==> config.mk <==
export PLATFORM = ihp-sg13g2
export DESIGN_NAME = gcd_arbiter
export DESIGN_NICKNAME = d
export VERILOG_FILES = /design/src/rtl/gcd_arbiter.sv
export SDC_FILE = /design/constraint.sdc
export NUM_CORES = 1
export LEC_CHECK = 0
export ABC_AREA = 1
export BUFFER_PORTS_ARGS = -buffer_cell sg13g2_buf_2
export CAP_MARGIN = 20
export CORE_AREA = 25 25 257 145
export CTS_BUF_LIST = sg13g2_buf_4 sg13g2_buf_8 sg13g2_buf_16
export CTS_CLUSTER_SIZE = 8
export DETAILED_ROUTE_END_ITERATION = 8
export DIE_AREA = 0 0 282 170
export GPL_TIMING_DRIVEN = 0
export PLACE_DENSITY = 0.95
export SLEW_MARGIN = 20
export SYNTH_ARGS = -nofsm -noshare
export SYNTH_HDL_FRONTEND = slang
export SYNTH_SLANG_ARGS = --single-unit
==> constraint.sdc <==
create_clock -name clockInput -period 2.9 [get_ports clockInput]
set_clock_uncertainty 0.1 [all_clocks]
set_input_delay 0.145 -clock clockInput [delete_from_list [all_inputs] [get_ports clockInput]]
set_output_delay 0.145 -clock clockInput [all_outputs]
set_load 0.05 [all_outputs]
==> src/rtl/gcd_arbiter.sv <==
// Round-robin arbiter sharing one gcd_top core among NUM_REQ requesters,
// with a zero-operand bypass and a single job in flight.
module gcd_arbiter #(
    parameter int unsigned WIDTH   = 32,
    parameter int unsigned NUM_REQ = 4,
    parameter int unsigned IDX_W   = 2
) (
    input  logic                     clockInput,
    input  logic                     resetInput,
    input  logic [NUM_REQ-1:0]       reqReadyInput,
    input  logic [NUM_REQ*WIDTH-1:0] reqADataInput,
    input  logic [NUM_REQ*WIDTH-1:0] reqBDataInput,
    output logic [NUM_REQ-1:0]       reqAckOutput,
    output logic [NUM_REQ-1:0]       respReadyOutput,
    output logic [WIDTH-1:0]         respDataOutput,
    input  logic [NUM_REQ-1:0]       respAckInput,
    output logic                     coreAReadyOutput,
    output logic [WIDTH-1:0]         coreADataOutput,
    input  logic                     coreAAckInput,
    output logic                     coreBReadyOutput,
    output logic [WIDTH-1:0]         coreBDataOutput,
    input  logic                     coreBAckInput,
    input  logic                     coreOReadyInput,
    input  logic [WIDTH-1:0]         coreODataInput,
    output logic                     coreOAckOutput,
    output logic [IDX_W-1:0]         grantIndexOutput,
    output logic                     busyOutput
);

    localparam logic [IDX_W:0]   NUM_REQ_W = (IDX_W+1)'(NUM_REQ);
    localparam logic [IDX_W-1:0] LAST_IDX  = IDX_W'(NUM_REQ - 1);

    typedef enum logic [2:0] {
        S_IDLE,
        S_ACK,
        S_ISSUE,
        S_WAIT,
        S_RESPOND
    } state_t;

    state_t             state, state_n;
    logic [IDX_W-1:0]   ptr, ptr_n;
    logic [IDX_W-1:0]   grant_n;
    logic [WIDTH-1:0]   a_n, b_n, data_n;
    logic [NUM_REQ-1:0] req_ack_n, resp_ready_n, grant_oh;
    logic               core_a_ready_n, core_b_ready_n, core_o_ack_n, busy_n;
    logic               a_done, b_done;

    logic [WIDTH-1:0]   a_arr [NUM_REQ];
    logic [WIDTH-1:0]   b_arr [NUM_REQ];
    logic               found;
    logic [IDX_W-1:0]   win;
    logic [IDX_W:0]     sum;

    // Unpack the flat operand buses into per-requester arrays.
    for (genvar gi = 0; gi < NUM_REQ; gi++) begin : g_unpack
        assign a_arr[gi] = reqADataInput[gi*WIDTH +: WIDTH];
        assign b_arr[gi] = reqBDataInput[gi*WIDTH +: WIDTH];
    end

    assign grant_oh = NUM_REQ'(1) << grantIndexOutput;

    // Round-robin search: first pending requester starting at ptr.
    always_comb begin
        found = 1'b0;
        win   = '0;
        sum   = '0;
        for (int unsigned i = 0; i < NUM_REQ; i++) begin
            sum = {1'b0, ptr} + (IDX_W+1)'(i);
            if (sum >= NUM_REQ_W) begin
                sum = sum - NUM_REQ_W;
            end
            if (!found && reqReadyInput[sum[IDX_W-1:0]]) begin
                found = 1'b1;
                win   = sum[IDX_W-1:0];
            end
        end
    end

    // Next-state and next-output logic.
    always_comb begin
        state_n        = state;
        ptr_n          = ptr;
        grant_n        = grantIndexOutput;
        a_n            = coreADataOutput;
        b_n            = coreBDataOutput;
        data_n         = respDataOutput;
        req_ack_n      = '0;
        resp_ready_n   = respReadyOutput;
        core_a_ready_n = coreAReadyOutput;
        core_b_ready_n = coreBReadyOutput;
        core_o_ack_n   = 1'b0;
        a_done         = !coreAReadyOutput || coreAAckInput;
        b_done         = !coreBReadyOutput || coreBAckInput;
        case (state)
            S_IDLE: begin
                if (found) begin
                    state_n   = S_ACK;
                    grant_n   = win;
                    a_n       = a_arr[win];
                    b_n       = b_arr[win];
                    req_ack_n = NUM_REQ'(1) << win;
                end
            end
            S_ACK: begin
                if (coreADataOutput == '0 || coreBDataOutput == '0) begin
                    state_n      = S_RESPOND;
                    data_n       = coreADataOutput | coreBDataOutput;
                    resp_ready_n = grant_oh;
                end else begin
                    state_n        = S_ISSUE;
                    core_a_ready_n = 1'b1;
                    core_b_ready_n = 1'b1;
                end
            end
            S_ISSUE: begin
                core_a_ready_n = !a_done;
                core_b_ready_n = !b_done;
                if (a_done && b_done) begin
                    state_n = S_WAIT;
                end
            end
            S_WAIT: begin
                if (coreOReadyInput) begin
                    state_n      = S_RESPOND;
                    data_n       = coreODataInput;
                    core_o_ack_n = 1'b1;
                    resp_ready_n = grant_oh;
                end
            end
            S_RESPOND: begin
                if (respAckInput[grantIndexOutput]) begin
                    state_n      = S_IDLE;
                    resp_ready_n = '0;
                    ptr_n        = (grantIndexOutput == LAST_IDX) ? '0
                                                                  : grantIndexOutput + 1'b1;
                end
            end
            default: begin
                state_n = S_IDLE;
            end
        endcase
        busy_n = (state_n != S_IDLE);
    end

    // State and registered outputs.
    always_ff @(posedge clockInput) begin
        if (resetInput) begin
            state            <= S_IDLE;
            ptr              <= '0;
            grantIndexOutput <= '0;
            coreADataOutput  <= '0;
            coreBDataOutput  <= '0;
            respDataOutput   <= '0;
            reqAckOutput     <= '0;
            respReadyOutput  <= '0;
            coreAReadyOutput <= 1'b0;
            coreBReadyOutput <= 1'b0;
            coreOAckOutput   <= 1'b0;
            busyOutput       <= 1'b0;
        end else begin
            state            <= state_n;
            ptr              <= ptr_n;
            grantIndexOutput <= grant_n;
            coreADataOutput  <= a_n;
            coreBDataOutput  <= b_n;
            respDataOutput   <= data_n;
            reqAckOutput     <= req_ack_n;
            respReadyOutput  <= resp_ready_n;
            coreAReadyOutput <= core_a_ready_n;
            coreBReadyOutput <= core_b_ready_n;
            coreOAckOutput   <= core_o_ack_n;
            busyOutput       <= busy_n;
        end
    end

endmodule
==> ihp-sg13g2_excerpts/config.mk <==
# From ihp-sg13g2/config.mk (excerpt)
# The design's config.mk overrides what is set with ?=.
export DONT_USE_CELLS += \
sg13g2_lgcp_1 \
sg13g2_sighold \
sg13g2_slgcp_1 \
sg13g2_dfrbp_2
export IO_PLACER_V ?= Metal2
export IO_PLACER_H ?= Metal3
export CORE_MARGIN ?= 17.5
export PLACE_DENSITY ?= 0.65
export MIN_ROUTING_LAYER    ?= Metal2
export MAX_ROUTING_LAYER    ?= Metal5
==> ihp-sg13g2_excerpts/tech.lef <==
# From ihp-sg13g2/lef/sg13g2_tech.lef (excerpt)
LAYER Metal1
  TYPE ROUTING ;
  DIRECTION HORIZONTAL ;
  PITCH 0.42 ;
  WIDTH 0.16 ;
END Metal1
LAYER Metal2
  TYPE ROUTING ;
  DIRECTION VERTICAL ;
  PITCH 0.48 ;
  WIDTH 0.20 ;
END Metal2
LAYER Metal3
  TYPE ROUTING ;
  DIRECTION HORIZONTAL ;
  PITCH 0.42 ;
  WIDTH 0.20 ;
END Metal3
LAYER Metal4
  TYPE ROUTING ;
  DIRECTION VERTICAL ;
  PITCH 0.48 ;
  WIDTH 0.20 ;
END Metal4
LAYER Metal5
  TYPE ROUTING ;
  DIRECTION HORIZONTAL ;
  PITCH 0.42 ;
  WIDTH 0.20 ;
END Metal5
# From ihp-sg13g2/lef/sg13g2_stdcell.lef (excerpt)
SITE CoreSite
  CLASS CORE ;
  SIZE 0.48 BY 3.78 ;
END CoreSite
==> ihp-sg13g2_excerpts/setRC.tcl <==
# From ihp-sg13g2/setRC.tcl (excerpt)
# kohm/um and pF/um, for estimates until the routed wires are extracted.
set_layer_rc -layer Metal2 -resistance 2.53519E-03 -capacitance 1.69121E-04
set_layer_rc -layer Metal3 -resistance 1.54329E-03 -capacitance 1.82832E-04
set_layer_rc -layer Metal4 -resistance 6.31424E-04 -capacitance 1.66454E-04
set_layer_rc -layer Metal5 -resistance 6.84051E-04 -capacitance 8.57431E-05
set_wire_rc -signal -resistance 2.07259E-03 -capacitance 1.73072E-04
set_wire_rc -clock -resistance 2.48603E-03 -capacitance 1.44812E-04
==> ihp-sg13g2_excerpts/cells.lib <==
/* Excerpt of the cell library that the flow read, with its values unchanged. It holds, for a
   selection of cell families, the type with the most instances after synthesis of run 1. It also
   covers part of the worst setup path after synthesis of run 1. Delay tables are given for some
   arcs of that path. The other tables are samples, cut to their first index points. Other cells,
   attributes and tables are omitted. */
/* ihp-sg13g2/lib/sg13g2_stdcell_typ_1p20V_25C.lib */
library (sg13g2_stdcell_typ_1p20V_25C) {
  delay_model : table_lookup;
  capacitive_load_unit (1,pf);
  leakage_power_unit : "1pW";
  time_unit : "1ns";
  voltage_unit : "1V";
  nom_temperature : 25;
  nom_voltage : 1.2;
  operating_conditions (sg13g2_stdcell_typ_1p20V_25C) {
    process : 1;
    temperature : 25;
    voltage : 1.2;
  }
  power_lut_template (POWER_7x7ds1) {
    variable_1 : input_transition_time;
    variable_2 : total_output_net_capacitance;
  }
  lu_table_template (TIMING_DELAY_7x7ds1) {
    variable_1 : input_net_transition;
    variable_2 : total_output_net_capacitance;
  }
  power_lut_template (passive_POWER_7x1ds1) {
    variable_1 : input_transition_time;
  }
  cell (sg13g2_buf_2) {
    area : 9.072;
    pin (X) {
      direction : "output";
      function : "A";
      max_capacitance : 0.6;
      timing () {
        related_pin : "A";
        timing_sense : positive_unate;
        timing_type : combinational;
        cell_rise (TIMING_DELAY_7x7ds1) {
          index_1 ("0.0186, 0.0966, 0.174, 0.3294, 0.6408, 1.263, 2.5074");
          index_2 ("0.001, 0.0468, 0.078, 0.1296, 0.216, 0.36, 0.6");
          values ( \
            "0.0560683, 0.126202, 0.169967, 0.241918, 0.362315, 0.562233, 0.895548", \
            "0.0935084, 0.164723, 0.20844, 0.280341, 0.400506, 0.601202, 0.934418", \
            "0.117733, 0.190429, 0.234213, 0.306203, 0.42641, 0.626761, 0.960431", \
            "0.152792, 0.229717, 0.272788, 0.344359, 0.46425, 0.664215, 0.997503", \
            "0.200937, 0.287749, 0.330368, 0.401223, 0.520785, 0.719891, 1.05289", \
            "0.26609, 0.368462, 0.411913, 0.48229, 0.601108, 0.800279, 1.13212", \
            "0.354724, 0.48041, 0.528316, 0.600564, 0.719995, 0.917843, 1.24889" \
          );
        }
      }
    }
    pin (A) {
      direction : "input";
      capacitance : 0.00261926;
    }
  }
  cell (sg13g2_dfrbpq_1) {
    area : 48.9888;
    cell_leakage_power : 510.516;
    pin (Q) {
      direction : "output";
      function : "IQ";
      max_capacitance : 0.3;
    }
    pin (CLK) {
      direction : "input";
      capacitance : 0.00276968;
      internal_power () {
        rise_power (passive_POWER_7x1ds1) {
          index_1 ("0.0186, 0.0966, 0.174");
          values ( \
            "0.0110468, 0.0106605, 0.0106869" \
          );
        }
      }
    }
    pin (D) {
      direction : "input";
      capacitance : 0.00141962;
    }
    pin (RESET_B) {
      direction : "input";
      capacitance : 0.00508666;
    }
    ff (IQ,IQN) {
      clear : "RESET_B'";
      clocked_on : "CLK";
      next_state : "D";
    }
  }
  cell (sg13g2_inv_1) {
    area : 5.4432;
    cell_leakage_power : 63.0032;
    pin (Y) {
      direction : "output";
      function : "!(A)";
      max_capacitance : 0.3;
    }
    pin (A) {
      direction : "input";
      capacitance : 0.00286745;
    }
  }
  cell (sg13g2_nand2_1) {
    area : 7.2576;
    cell_leakage_power : 81.2456;
    pin (Y) {
      direction : "output";
      function : "!(A*B)";
      max_capacitance : 0.3;
      internal_power () {
        related_pin : "B";
        rise_power (POWER_7x7ds1) {
          index_1 ("0.0186, 0.0966, 0.174");
          index_2 ("0.001, 0.0234");
          values ( \
            "0.00191815, 0.00206323", \
            "0.00176814, 0.00192937", \
            "0.00188254, 0.00186873" \
          );
        }
      }
    }
    pin (A) {
      direction : "input";
      capacitance : 0.00288593;
    }
    pin (B) {
      direction : "input";
      capacitance : 0.00297812;
    }
  }
  cell (sg13g2_nor2b_1) {
    area : 9.072;
    pin (Y) {
      direction : "output";
      function : "!(A+!B_N)";
      max_capacitance : 0.3;
      timing () {
        related_pin : "B_N";
        timing_sense : positive_unate;
        timing_type : combinational;
        cell_rise (TIMING_DELAY_7x7ds1) {
          index_1 ("0.0186, 0.0966, 0.174, 0.3294, 0.6408, 1.263, 2.5074");
          index_2 ("0.001, 0.0234, 0.039, 0.0648, 0.108, 0.18, 0.3");
          values ( \
            "0.0718906, 0.203199, 0.292994, 0.441362, 0.689935, 1.10338, 1.79305", \
            "0.105429, 0.236985, 0.327056, 0.475574, 0.724119, 1.13847, 1.82787", \
            "0.126989, 0.258726, 0.348764, 0.49739, 0.746092, 1.15988, 1.85035", \
            "0.15766, 0.290193, 0.380441, 0.529099, 0.777586, 1.19165, 1.88131", \
            "0.199678, 0.335331, 0.425212, 0.574097, 0.822785, 1.23694, 1.92687", \
            "0.257633, 0.399417, 0.489182, 0.638048, 0.887326, 1.3009, 1.99071", \
            "0.33249, 0.488753, 0.578974, 0.728364, 0.977157, 1.39116, 2.08124" \
          );
        }
      }
    }
    pin (A) {
      direction : "input";
      capacitance : 0.00292348;
    }
    pin (B_N) {
      direction : "input";
      capacitance : 0.00226593;
    }
  }
}
# Word-level counts from Yosys, hierarchy flattened
# Cells that the tools add are included.
[totals]
regBits = 115
out_inout_bits = 110
[classes]
n_shift = 2
n_reduce_logical = 28
mux = 46
eq_ne = 9
addsub = 8
bitwise_logic = 5
n_lt_le_gt_ge = 10
[op_table]
columns = ["op", "count"]
rows = [
  ["2-to-1 mux 32 bit", 6],
  ["binary-select mux 32 bit (select 2 bit)", 2],
  ["zero test 32 bit", 2],
  ["one-hot mux 32 bit (2 select lines)", 1],
  ["bitwise OR 32 bit", 1],
  ["2-to-1 mux 2 bit", 9],
  ["< comparator 2 x 3 -> 1 bit, second input constant", 5],
  ["2-to-1 mux 3 bit", 5],
  ["one-hot mux 3 bit (5 select lines)", 1],
  ["greater-or-equal comparator 3 bit, second input constant", 4],
  ["2-to-1 mux 4 bit", 3],
  ["one-hot mux 4 bit (3 select lines)", 1],
  ["2-to-1 mux 1 bit", 11],
  ["binary-select mux 1 bit (select 2 bit)", 5],
  ["inequality test 2 bit, second input constant", 4],
  ["<< shifter 1 x 2 -> 4 bit, first input constant", 2],
  ["subtractor 2 x 1 -> 2 bit, second input constant", 4],
  ["zero test 1 bit", 7],
  ["adder 2 x 2 -> 3 bit, second input constant", 2],
  ["== test 3 x 2 -> 1 bit, second input constant", 2],
  ["AND reduction 2 bit", 3],
  ["nonzero test 3 bit", 2],
  ["logical AND 1 bit", 4],
  ["one-hot mux 1 bit (2 select lines)", 2],
  ["other kinds (15)", 20],
]

# Logic depth before layout (Yosys ltp)
# Gate-level depths: netlist of run 1.
[logic_depth]
ltp_word = 18
depth_mapped = 16

# Worst setup path after synthesis of run 1
# Ideal clock, no wire load.
[synth_path]
kind = "register to register"
start = "register grantIndexOutput[0]"
end = "register respReadyOutput[0]"
slack_ns = 1.434
n_path_buf = 1
t_arrival_ns = 1.246
stages_incl_launch_ff = 14
setup_time_ns = 0.119
period_less_slack_ns = 1.466
required_time_ns = 2.681
cell_sequence = "dfrbpq_1 -> inv_1 -> nor2_1 -> nand2_1 -> o21ai_1 -> nor2_1 -> nor2_1 -> inv_1 -> a21oi_1 -> nor2b_1 -> buf_2 -> nand2_1 -> nand2_1 -> nor2_1"
[synth_between]
elab_chain_cells = 4
word_cells_on_any_way = 8
cone_classes = "eq/ne (1); shift (1); mux (5); reduce/logical (1)"
[synth_rtl]
columns = ["item", "line_no", "source"]
rows = [
  ["start, declared", "26", "output logic [IDX_W-1:0] grantIndexOutput,"],
  ["start signal, assigned", "164", "grantIndexOutput <= grant_n;"],
  ["binary-select mux 1 bit (select 2 bit)", "132", "if (respAckInput[grantIndexOutput]) begin"],
  ["2-to-1 mux 1 bit (not written as such)", "132", ""],
  ["inequality test 2 bit (no line)", "--", ""],
  ["AND reduction 4 bit (no line)", "--", ""],
  ["end signal, assigned", "169", "respReadyOutput <= resp_ready_n;"],
  ["end, declared", "14", "output logic [NUM_REQ-1:0] respReadyOutput,"],
]
# Several ways; a longest one is shown, not always the timed one. The select of a mux whose other input is x is not followed.
# A chain may end at the register's enable or synchronous reset.

# Worst setup path after layout of run 1
[layout_path]
start = "register ptr[0]"
end = "register coreBDataOutput[21]"
[layout_between]
elab_chain_cells = 18
word_cells_on_any_way = 42
cone_classes = "add/sub (7); order compare (4); mux (23); bitwise (1); reduce/logical (7)"
[layout_rtl]
columns = ["item", "line_no", "source"]
rows = [
  ["start, declared", "42", "logic [IDX_W-1:0] ptr, ptr_n;"],
  ["start signal, assigned", "163", "ptr <= ptr_n;"],
  ["parallel branches: the longest is 18 deep, another holds adder 2 x 1 -> 3 bit", "--", ""],
  ["end signal, assigned", "166", "coreBDataOutput <= b_n;"],
  ["end, declared", "21", "output logic [WIDTH-1:0] coreBDataOutput,"],
]
# Several ways; the timed one is not identified. The select of a mux whose other input is x is not followed.

# Cells and area after synthesis of run 1, for the excerpt's cell types
[synth_cell_usage]
columns = ["cell_type", "count", "area_um2"]
rows = [
  ["nand2_1", 328, 2380.5],
  ["dfrbpq_1", 115, 5633.7],
  ["inv_1", 97, 528.0],
  ["buf_2", 38, 344.7],
  ["nor2b_1", 34, 308.4],
  ["types not in the excerpt (18)", 542, 5181.9],
  ["total", 1154, 14377.3],
]

# Worst setup path after synthesis of run 1, arc by arc
# Ideal clock, no wire load.
[synth_path_start]
kind = "register to register"
launch_clk_at_ns = 0.0000
[synth_path_arcs]
columns = ["cell_type", "pins", "edges", "in_slew_ns", "fanout", "load_cap_pF", "cell_delay_ns", "out_arrival_ns"]
rows = [
  ["dfrbpq_1", "CLK -> Q", "rise -> rise", 0.0000, 6, 0.0651, 0.3286, 0.3286],
  ["inv_1", "A -> Y", "rise -> fall", 0.2703, 3, 0.0086, 0.1011, 0.4297],
  ["nor2_1", "B -> Y", "fall -> rise", 0.0753, 3, 0.0090, 0.1026, 0.5322],
  ["nand2_1", "A -> Y", "rise -> fall", 0.1090, 1, 0.0031, 0.0660, 0.5982],
  ["o21ai_1", "B1 -> Y", "fall -> rise", 0.0470, 1, 0.0030, 0.0424, 0.6407],
  ["nor2_1", "B -> Y", "rise -> fall", 0.0752, 2, 0.0057, 0.0520, 0.6926],
  ["nor2_1", "B -> Y", "fall -> rise", 0.0357, 4, 0.0131, 0.1133, 0.8060],
  ["inv_1", "A -> Y", "rise -> fall", 0.1273, 2, 0.0059, 0.0629, 0.8689],
  ["a21oi_1", "A1 -> Y", "fall -> rise", 0.0440, 1, 0.0023, 0.0630, 0.9319],
  ["nor2b_1", "B_N -> Y", "rise -> rise", 0.0514, 1, 0.0027, 0.0958, 1.0277],
  ["buf_2", "A -> X", "rise -> rise", 0.0472, 8, 0.0237, 0.1047, 1.1324],
  ["nand2_1", "A -> Y", "rise -> fall", 0.0598, 1, 0.0028, 0.0507, 1.1831],
  ["nand2_1", "A -> Y", "fall -> rise", 0.0367, 1, 0.0030, 0.0337, 1.2169],
  ["nor2_1", "B -> Y", "rise -> fall", 0.0421, 1, 0.0014, 0.0295, 1.2464],
]
[synth_capture]
t_arrival_ns = 1.2464
required_time_ns = 2.6808
slack_ns = 1.4344

==> results of run 1 <==
[registers in the layout (all words and copies together) (netlist names)]
register	flops
coreADataOutput	32
coreBDataOutput	32
respDataOutput	32
reqAckOutput	4
respReadyOutput	4
state	3
grantIndexOutput	2
ptr	2
busyOutput	1
coreAReadyOutput	1
coreBReadyOutput	1
coreOAckOutput	1
[final timing paths]
kind	from	end	slack, ns	cells after the start
setup / recovery	ptr[0]$_SDFFE_PP0P_	coreBDataOutput[21]$_SDFFE_PP0P_	-0.16	16
hold / removal	reqADataInput[68]	coreADataOutput[4]$_SDFFE_PP0P_	-0.02	5
setup reg to reg	ptr[0]$_SDFFE_PP0P_	coreBDataOutput[21]$_SDFFE_PP0P_	-0.16	16
hold reg to reg	respReadyOutput[0]$_SDFFE_PP0P_	respReadyOutput[0]$_SDFFE_PP0P_	0.21	2
[metrics by stage]
stage	std cells	area [µm²]	power (W)	utilization, %
6_report	2035	24620	0.008213	90.82
3_5_place_dp	1760	19520	0.005036	71.99
5_1_grt	2035	24620	0.008294	90.82
2_1_floorplan	1268	15200	0.004106	-
3_3_place_gp	1677	18920	0.004904	69.77
4_1_cts	2032	24520	0.007693	90.45
[per-layer routing]
| layer | track usage [%] | wire length (µm) | vias up |
|---|---|---|---|
| Metal1 | - | - | 5520 |
| Metal2 | 53.46 | 34280 | 6682 |
| Metal3 | 31.32 | 32800 | 2507 |
| Metal4 | 11.07 | 22520 | 453 |
| Metal5 | 0.6730 | 3116 | - |
[cell usage after synthesis (all sizes together)]
library cell	instances	area share, %
nor3	7	0.44
o21ai	47	3.0
inv	100	3.8
nor2	54	2.9
nand2b	12	0.76
a21oi	71	4.5
dfrbpq	115	39
nand3	238	15
nand3b	10	0.88
a21o	1	0.088
nand4	44	3.3
nand2	331	17
xnor2	1	0.10
buf	87	7.0
nor2b	34	2.1
xor2	1	0.10
tiehi	1	0.050
[critical path, delay by kind of cell (launching register included)]
| kind | cells | cell delay [ns] |
|---|---|---|
| buf+inv | 7 | 1.62 |
| flops | 1 | 0.21 |
| simple gates | 9 | 1.00 |
[cells by family (layout without fill, tap and decap cells)]
group                     Yosys count  count (layout)  synth area share (%)
xor gates and xnor gates            2               2                0.2019
DFF                               115             115                 39.18
other                               1             115               0.05048
buffers and inverters             187             954                 10.82
and+or+nand+nor                   730             730                 42.21
AOI/OAI and AO/OA                 119             119                 7.534
[power by group]
group / switching, W / internal (W)
clock network: 0.000810 / 0.00165
registers: 0.000265 / 0.00260
logic: 0.00194 / 0.000956
total: 0.00301 / 0.00520
[final cells by class]
class	count	share of cell area [%]
plain buffers	87	4.090
inverters	100	2.233
repair buffers	705	31.83
multi-input cells	851	29.18
clock buffers	49	6.109
flip-flops and latches	115	22.88
tie cells	115	3.390
clock inverters	13	0.2874
[timing repair]
action                                  CTS  global route
endpoints found under the hold margin    94             0
hold buffers                            210             0
endpoints found under the setup margin    0            59
gates resized for setup                   0            25
setup buffers                             0             4
==> flow_metrics.tcl, run 1 <==
set metrics [dict create \
    floorplan.rows 31 \
    outcome "finished with violations" \
    path_max_fanout 8 \
    finalCritPeriodShare_pct 105.7 \
    grt_usage_pct 23.15 \
    ir_drop_v 0.009426 \
    overflow 0 \
    multi_input_area_mm2 0.007185 \
    cpMostUsedCell "nand3_1" \
    viasPerCell 7.451 \
    syn_area_per_cell_um2 12.46 \
    ys_seq_area_share_pct 39.18 \
    finalHoldViolCount 1 \
    fillers 661 \
    final_cell_mix "463 x buf_2, 327 x nand2_1, 238 x nand3_1" \
    relSlewSlack_pct 85.61 \
    antenna_found_initial 0 \
    synth_warnings 1 \
    p_leak_nw 460.3 \
    final_common_cell "buf_2" \
    clk_pin_slew_worst_paths_ns 0.03 \
    n_antenna_cell 0 \
    final_max_slew_viol_count 0 \
    setup_tns_ns -1.189 \
    synthesis.area_mm2 0.01438 \
    crit_path_start_kind "flip-flop" \
    core_area_mm2 0.02711 \
    synthCells 1154 \
    cts_made_buffers 49 \
    post-dp-hpwl_um 52370 \
    die_w_um 282 \
    whs_ns -0.01807 \
    drv_fanout 1 \
    routabilityCongestion 0.6104 \
    ys_ff_latch 115 \
    path_cells "buf_8 -> buf_2 -> nor2_1 -> nor2_1 -> nand2_1 -> nand3_1 -> nand3_1 -> buf_2 -> buf_1 -> buf_1 -> nand3_1 -> nand3_1 -> dlygate4sd3_1 -> nand3_1 -> dlygate4sd3_1 -> nand2_1" \
    hp-class "input port to flip-flop" \
    worstPathArrival_ns 3.22 \
    clk_path_buf_depth 3 \
    clkLatencyLatePin_ns 0.38 \
    wl_um 92720 \
    cts-root-buf "buf_8" \
    setup_viol 19 \
    grt_pass1_vias 13540 \
    final-seq-area_mm2 0.005634 \
    tapCellCount 0 \
    failed_checks "hold timing, fanout limit, setup timing" \
    layout-drive-gt1-share_pct 27.08 \
    power_density_mw_per_mm2 333.6 \
    io_pins 411 \
    ant_nets 0 \
    dieArea_mm2 0.04794 \
    cap_violations 0 \
    drtPass1Iterations 6 \
    grt_pass1_wl_um 120400 \
    vias 15160 \
    area_delta_synth_final_pct 71.25 \
    crit_path_end_kind "flip-flop" \
    ys_types 23 \
    cts_tree "built" \
    die_h_um 170 \
    wl_per_cell_um 45.56 \
    tightest_slew_ns 0.3608 \
    worstPathRequired_ns 3.06 \
    numClockSinks 115 \
    drtIter0Drc 2799 \
    min_period_ns 3.064 \
    initial_utilization_pct 53.03 \
    io_buffers 409 \
    num-nets-final 2325 \
    post-place-ws_ns 0.3407 \
    route.detailed.drc 0 \
    path_class "flip-flop to flip-flop" \
    h-tree-depth 5 \
    critPathMaxStageDelay_ns 0.43 \
    fin_ws_ns -0.1639 \
    cpMaxStageDelayCell "dlygate4sd3_1" \
    grt_max_degree 17 \
    max_freq_mhz 326.4 \
]
Note: power is estimated with default switching activity, not from simulation.
==> inputs of run 2 (changes only) <==
==> constraint.sdc (replaced) <==
create_clock -name clockInput -period 2.9 [get_ports clockInput]
set_clock_uncertainty 0.1 [all_clocks]
set_input_delay 0.435 -clock clockInput [delete_from_list [all_inputs] [get_ports clockInput]]
set_output_delay 0.435 -clock clockInput [all_outputs]
set_load 0.05 [all_outputs]
==> run 2 against run 1 <==
The flow finishes with violations (fanout limit). Largest power group is now registers. Setup slack better by 0.35 ns. Non-clock buffer count is 212 lower. Critical path type unchanged. Flip-flop and latch count stayed put. Register-to-register slack improved by 0.35 ns.
==> flow_metrics.tcl, run 2 (synthesis gave the netlist of run 1 again) <==
set metrics [dict create \
    cts_tree "built" \
    cts-root-buf "buf_8" \
    die_h_um 170 \
    routabilityCongestion 0.6104 \
    route.detailed.drc 0 \
    min_period_ns 2.716 \
    grt_max_degree 17 \
    ant_nets 0 \
    post-place-cells 1760 \
    path_max_fanout 8 \
    setup_tns_ns 0 \
    core_area_mm2 0.02711 \
    post-dp-hpwl_um 52370 \
    critPathMaxStageDelay_ns 0.28 \
    place_area_mm2 0.01952 \
    io_buffers 409 \
    clk_pin_slew_worst_paths_ns 0.03 \
    drtIter0Drc 1377 \
    drv_fanout 1 \
    setup_viol 0 \
    drtPass1Iterations 5 \
    layout-drive-gt1-share_pct 29.07 \
    wl_per_cell_um 36.88 \
    relSlewSlack_pct 86.10 \
    viasPerCell 6.456 \
    wl_um 67230 \
    overflow 0 \
    crit_path_end_kind "flip-flop" \
    final_common_cell "buf_2" \
    power_density_mw_per_mm2 358.8 \
    crit_path_start_kind "flip-flop" \
    tapCellCount 0 \
    clkLatencyLatePin_ns 0.37 \
    worstPathArrival_ns 2.86 \
    failed_checks "fanout limit" \
    fin_total_pwr_w 0.007572 \
    finalCritPeriodShare_pct 93.65 \
    ir_drop_v 0.01269 \
    hp-class "input port to flip-flop" \
    num-nets-final 2113 \
    initial_utilization_pct 53.03 \
    floorplan.rows 31 \
    worstPathRequired_ns 3.04 \
    fin_ws_ns 0.1841 \
    area_delta_synth_final_pct 46.81 \
    cap_violations 0 \
    post-route-cell-area_mm2 0.02111 \
    numClockSinks 115 \
    vias 11770 \
    final_cell_mix "447 x buf_2, 328 x nand2_1, 238 x nand3_1" \
    metal4WireLength_um 8412 \
    n_antenna_cell 0 \
    h-tree-depth 5 \
    cpMostUsedCell "nand3_1" \
    dr_wl_metal3_um 28470 \
    outcome "finished with violations" \
    antenna_found_initial 0 \
    die_w_um 282 \
    stdcell_count 1823 \
    finalHoldViolCount 0 \
    final_max_slew_viol_count 0 \
    grt_usage_pct 17.76 \
    clk_path_buf_depth 3 \
    reg.largest.list "coreADataOutput: 32 flops, coreBDataOutput: 32 flops, respDataOutput: 32 flops" \
    wl_metal2_um 29220 \
    tightest_slew_ns 0.3486 \
    rsz0062_at_grt "no" \
    grt_pass1_wl_um 93330 \
    cpMaxStageDelayCell "buf_1" \
    cts_resized 0 \
    io_pins 411 \
    path_class "flip-flop to flip-flop" \
    max_freq_mhz 368.2 \
    dieArea_mm2 0.04794 \
    post-place-ws_ns 0.3407 \
    path_cells "buf_8 -> buf_1 -> nand2_1 -> inv_1 -> nor2_1 -> nor2_1 -> nor2_2 -> nand3_1 -> buf_2 -> buf_2 -> buf_1 -> buf_2 -> buf_1 -> nand3_1 -> nand3_1 -> nand3_1 -> nand2_1" \
    p_leak_nw 544.1 \
    cts_made_buffers 49 \
    grt_pass1_vias 11100 \
]
[run 2: cell types whose count changed in the layout (fill, tap and decap cells not counted)]
cell / before / now
dlygate4sd3_1: 209 / 0
nand2_1: 327 / 328
nand2_2: 4 / 3
buf_8: 51 / 49
buf_2: 463 / 447
buf_1: 93 / 110
buf_4: 9 / 7
[run 2: worst max-delay path: cells and delay by family (launching register included)]
kind	cells	cell delay, ns
flops	1	0.21
simple gates	9	0.94
buf+inv	8	1.31
[run 2: through the flow]
step | utilization, % | hold WS (ns)
6_report | 77.85 | 0.1808
5_1_grt | 77.85 | 0.1723
4_1_cts | 77.80 | 0.1552
3_5_place_dp | 71.99 | 0.1965
3_3_place_gp | 69.77 | 0.1956
2_1_floorplan | - | 0.2508
[run 2: final cells by class]
cell class              count  area (µm²)
multi-input cells         851        7181
fillers                  1198        6004
flip-flops and latches    115        5634
repair buffers            493        4327
clock buffers              49        1504
plain buffers              87        1005
tie cells                 115       834.6
inverters                 100       549.8
clock inverters            13       70.76
[run 2: path summary, 6_finish.rpt]
| path | depth (start not counted) | slack (ns) | end | startpoint |
|---|---|---|---|---|
| worst min register to register | 2 | 0.21 | respReadyOutput[2]$_SDFFE_PP0P_ | respReadyOutput[2]$_SDFFE_PP0P_ |
| worst min-delay path | 2 | 0.18 | state[1]$_SDFF_PP0_ | resetInput |
| worst max register to register | 17 | 0.18 | coreADataOutput[23]$_SDFFE_PP0P_ | ptr[0]$_SDFFE_PP0P_ |
| worst max-delay path | 17 | 0.18 | coreADataOutput[23]$_SDFFE_PP0P_ | ptr[0]$_SDFFE_PP0P_ |
[run 2: where the power goes]
part / internal (W) / switching [W] / total [W]
Combinational: 0.000739 / 0.00162 / 0.00236
Clock: 0.00165 / 0.000742 / 0.00239
Sequential: 0.00260 / 0.000230 / 0.00283
Total: 0.00498 / 0.00259 / 0.00757
[run 2: timing repair]
item | in CTS | in global routing
endpoints found under the setup margin | 0 | 4
hold buffers | 0 | 0
setup buffers | 0 | 1
[run 2: metal layers]
metal	part of all wire, %	global-route usage [%]
Metal4	13	2.705
Metal5	1.7	0.3188
Metal3	42	28.06
Metal2	43	41.82
==> inputs of run 3 (changes only) <==
Settings changed: CORE_AREA 25 25 257 145 to 25 25 279 156, DIE_AREA 0 0 282 170 to 0 0 304 181, PLACE_DENSITY 0.95 to 0.91.
Clock period 2.9 ns to 2.4 ns, I/O delays scaled along.
==> run 3 against run 2 <==
The run still ends with fanout limit unresolved. Via count shrank 11%. Combinational power grew 16%. Setup slack lost 0.045 ns. Non-clock buffer count grew 1. Sequential power grew 20%. Maximum frequency grew 20%. Design area grew 0.19%. Register-to-register slack lost 0.05 ns. First-iteration DRC count shrank 43%. Clock power grew 18%. Critical path type unchanged. Largest cell class unchanged.
==> flow_metrics.tcl, run 3 (synthesis gave the netlist of run 1 again) <==
set metrics [dict create \
    final_cell_mix "461 x buf_2, 328 x nand2_1, 238 x nand3_1" \
    final_max_slew_viol_count 0 \
    h-tree-depth 5 \
    max_freq_mhz 442.3 \
    crit_path_end_kind "flip-flop" \
    vias 10520 \
    grt_max_degree 17 \
    drtIter0Drc 788 \
    metal4WireLength_um 4161 \
    fin_total_pwr_w 0.008958 \
    wl_per_cell_um 32.87 \
    ir_drop_v 0.006046 \
    post-route-cell-area_mm2 0.02115 \
    p_leak_nw 850.1 \
    switchingPower_w 0.002931 \
    tapCellCount 0 \
    power_density_mw_per_mm2 423.6 \
    failed_checks "fanout limit" \
    numClockSinks 115 \
    drtPass1Iterations 5 \
    n_antenna_cell 0 \
    die_h_um 181 \
    post-dp-hpwl_um 51940 \
    dieArea_mm2 0.05502 \
    reg.largest.list "coreADataOutput: 32 flops, coreBDataOutput: 32 flops, respDataOutput: 32 flops" \
    min_period_ns 2.261 \
    clk_pin_slew_worst_paths_ns 0.03 \
    die_w_um 304 \
    routabilityCongestion 0.6144 \
    num-nets-final 2114 \
    final_common_cell "buf_2" \
    grt_pass1_vias 10430 \
    relSlewSlack_pct 89.97 \
    core_area_mm2 0.03257 \
    outcome "finished with violations" \
    overflow 0 \
    pwr-share-comb_pct 30.6 \
    tightest_slew_ns 0.2514 \
    floorplan.rows 34 \
    path_class "flip-flop to flip-flop" \
    wl_um 59950 \
    antenna_found_initial 0 \
    area_delta_synth_final_pct 47.08 \
    p_sw_share_pct 32.71 \
    clk_path_buf_depth 3 \
    io_buffers 409 \
    layout-drive-gt1-share_pct 29.88 \
    cap_violations 0 \
    place_area_mm2 0.01950 \
    cts_tree "built" \
    cts-root-buf "buf_8" \
    worstPathArrival_ns 2.40 \
    crit_path_start_kind "flip-flop" \
    finalHoldViolCount 0 \
    hold_buffers 0 \
    initial_utilization_pct 44.14 \
    startpoint "ptr[0]$_SDFFE_PP0P_" \
    wl_metal2_um 28410 \
    route.detailed.drc 0 \
    ant_nets 0 \
    path_max_fanout 8 \
    finalCritPeriodShare_pct 94.21 \
    viasPerCell 5.765 \
    setup_viol 0 \
    p_int_w 0.006027 \
    grt_pass1_wl_um 84460 \
    rsz0062_at_grt "no" \
    clkLatencyLatePin_ns 0.36 \
    seq_power_share_pct 37.9 \
    io_pins 411 \
    drv_fanout 1 \
    min-delay-start "resetInput" \
    hp-class "input port to flip-flop" \
    cts_made_buffers 49 \
    dr_wl_metal3_um 27280 \
    worstPathRequired_ns 2.54 \
    clkPwrFrac_pct 31.5 \
    reg2reg_from "ptr[0]$_SDFFE_PP0P_" \
    grt_usage_pct 13.81 \
]
[run 3: changes by cell type in the layout (fill, tap and decap cells not counted)]
cell	delta
buf_1	-14
buf_2	+14
buf_4	+1
[run 3: worst paths after layout]
kind	end	slack, ns	cells after the start
max reg2reg	coreADataOutput[21]$_SDFFE_PP0P_	0.14	16
min	coreOAckOutput$_SDFF_PP0_	0.10	2
max	coreADataOutput[21]$_SDFFE_PP0P_	0.14	16
min reg2reg	respReadyOutput[1]$_SDFFE_PP0P_	0.20	2
[run 3: area by class of cell]
class / count / area (µm²)
fillers: 1794 / 11430
multi-input cells: 851 / 7181
flip-flops and latches: 115 / 5634
repair buffers: 494 / 4367
clock buffers: 49 / 1504
plain buffers: 87 / 1005
tie cells: 115 / 834.6
inverters: 100 / 549.8
clock inverters: 13 / 70.76
[run 3: repair_timing]
action,CTS,global route
resized for setup,2,14
pin swaps,0,2
endpoints found under the setup margin,52,63
setup buffers,2,0
[run 3: layer usage]
layer	up-vias	global-route usage [%]	part of all wire [%]
Metal1	5105	-	-
Metal2	4829	32.05	47
Metal3	571	22.90	46
Metal4	10	1.308	6.9
Metal5	-	0.02467	0.16
[run 3: power groups by stage]
| stage | Combinational [W] | Sequential [W] | Clock (W) |
|---|---|---|---|
| 6_report | 0.00274 | 0.00340 | 0.00282 |
| 3_3_place_gp | 0.00254 | 0.00340 | 0 |
| 4_1_cts | 0.00270 | 0.00340 | 0.00282 |
| 2_1_floorplan | 0.00106 | 0.00390 | 0 |
| 3_5_place_dp | 0.00268 | 0.00342 | 0 |
| 5_1_grt | 0.00294 | 0.00344 | 0.00292 |
[run 3: metrics by stage]
step	hold slack (ns)	utilization (%)	worst slack, ns	cells	setup TNS (ns)
final	0.1031	64.92	0.1390	1824	0
after global routing	0.09184	64.92	0.008165	1824	0
after CTS	0.07000	64.79	0.008525	1822	0
after detailed placement	0.2011	59.88	-0.2293	1758	-7.777
after global placement	0.1984	58.07	0.3940	1677	0
after floorplan	0.2508	-	0.8998	1268	0
[run 3: critical path: stages, from the launching register on]
cell      delay (ns)
dfrbpq_1        0.23
buf_8           0.11
buf_2           0.12
xnor2_1         0.18
nand2_1         0.09
o21ai_1         0.07
inv_1           0.05
nand2_1         0.07
nand3_1         0.10
buf_4           0.13
nor2_1          0.10
buf_4           0.13
buf_2           0.16
buf_8           0.11
buf_1           0.19
nand2_1         0.14
nand3_1         0.06
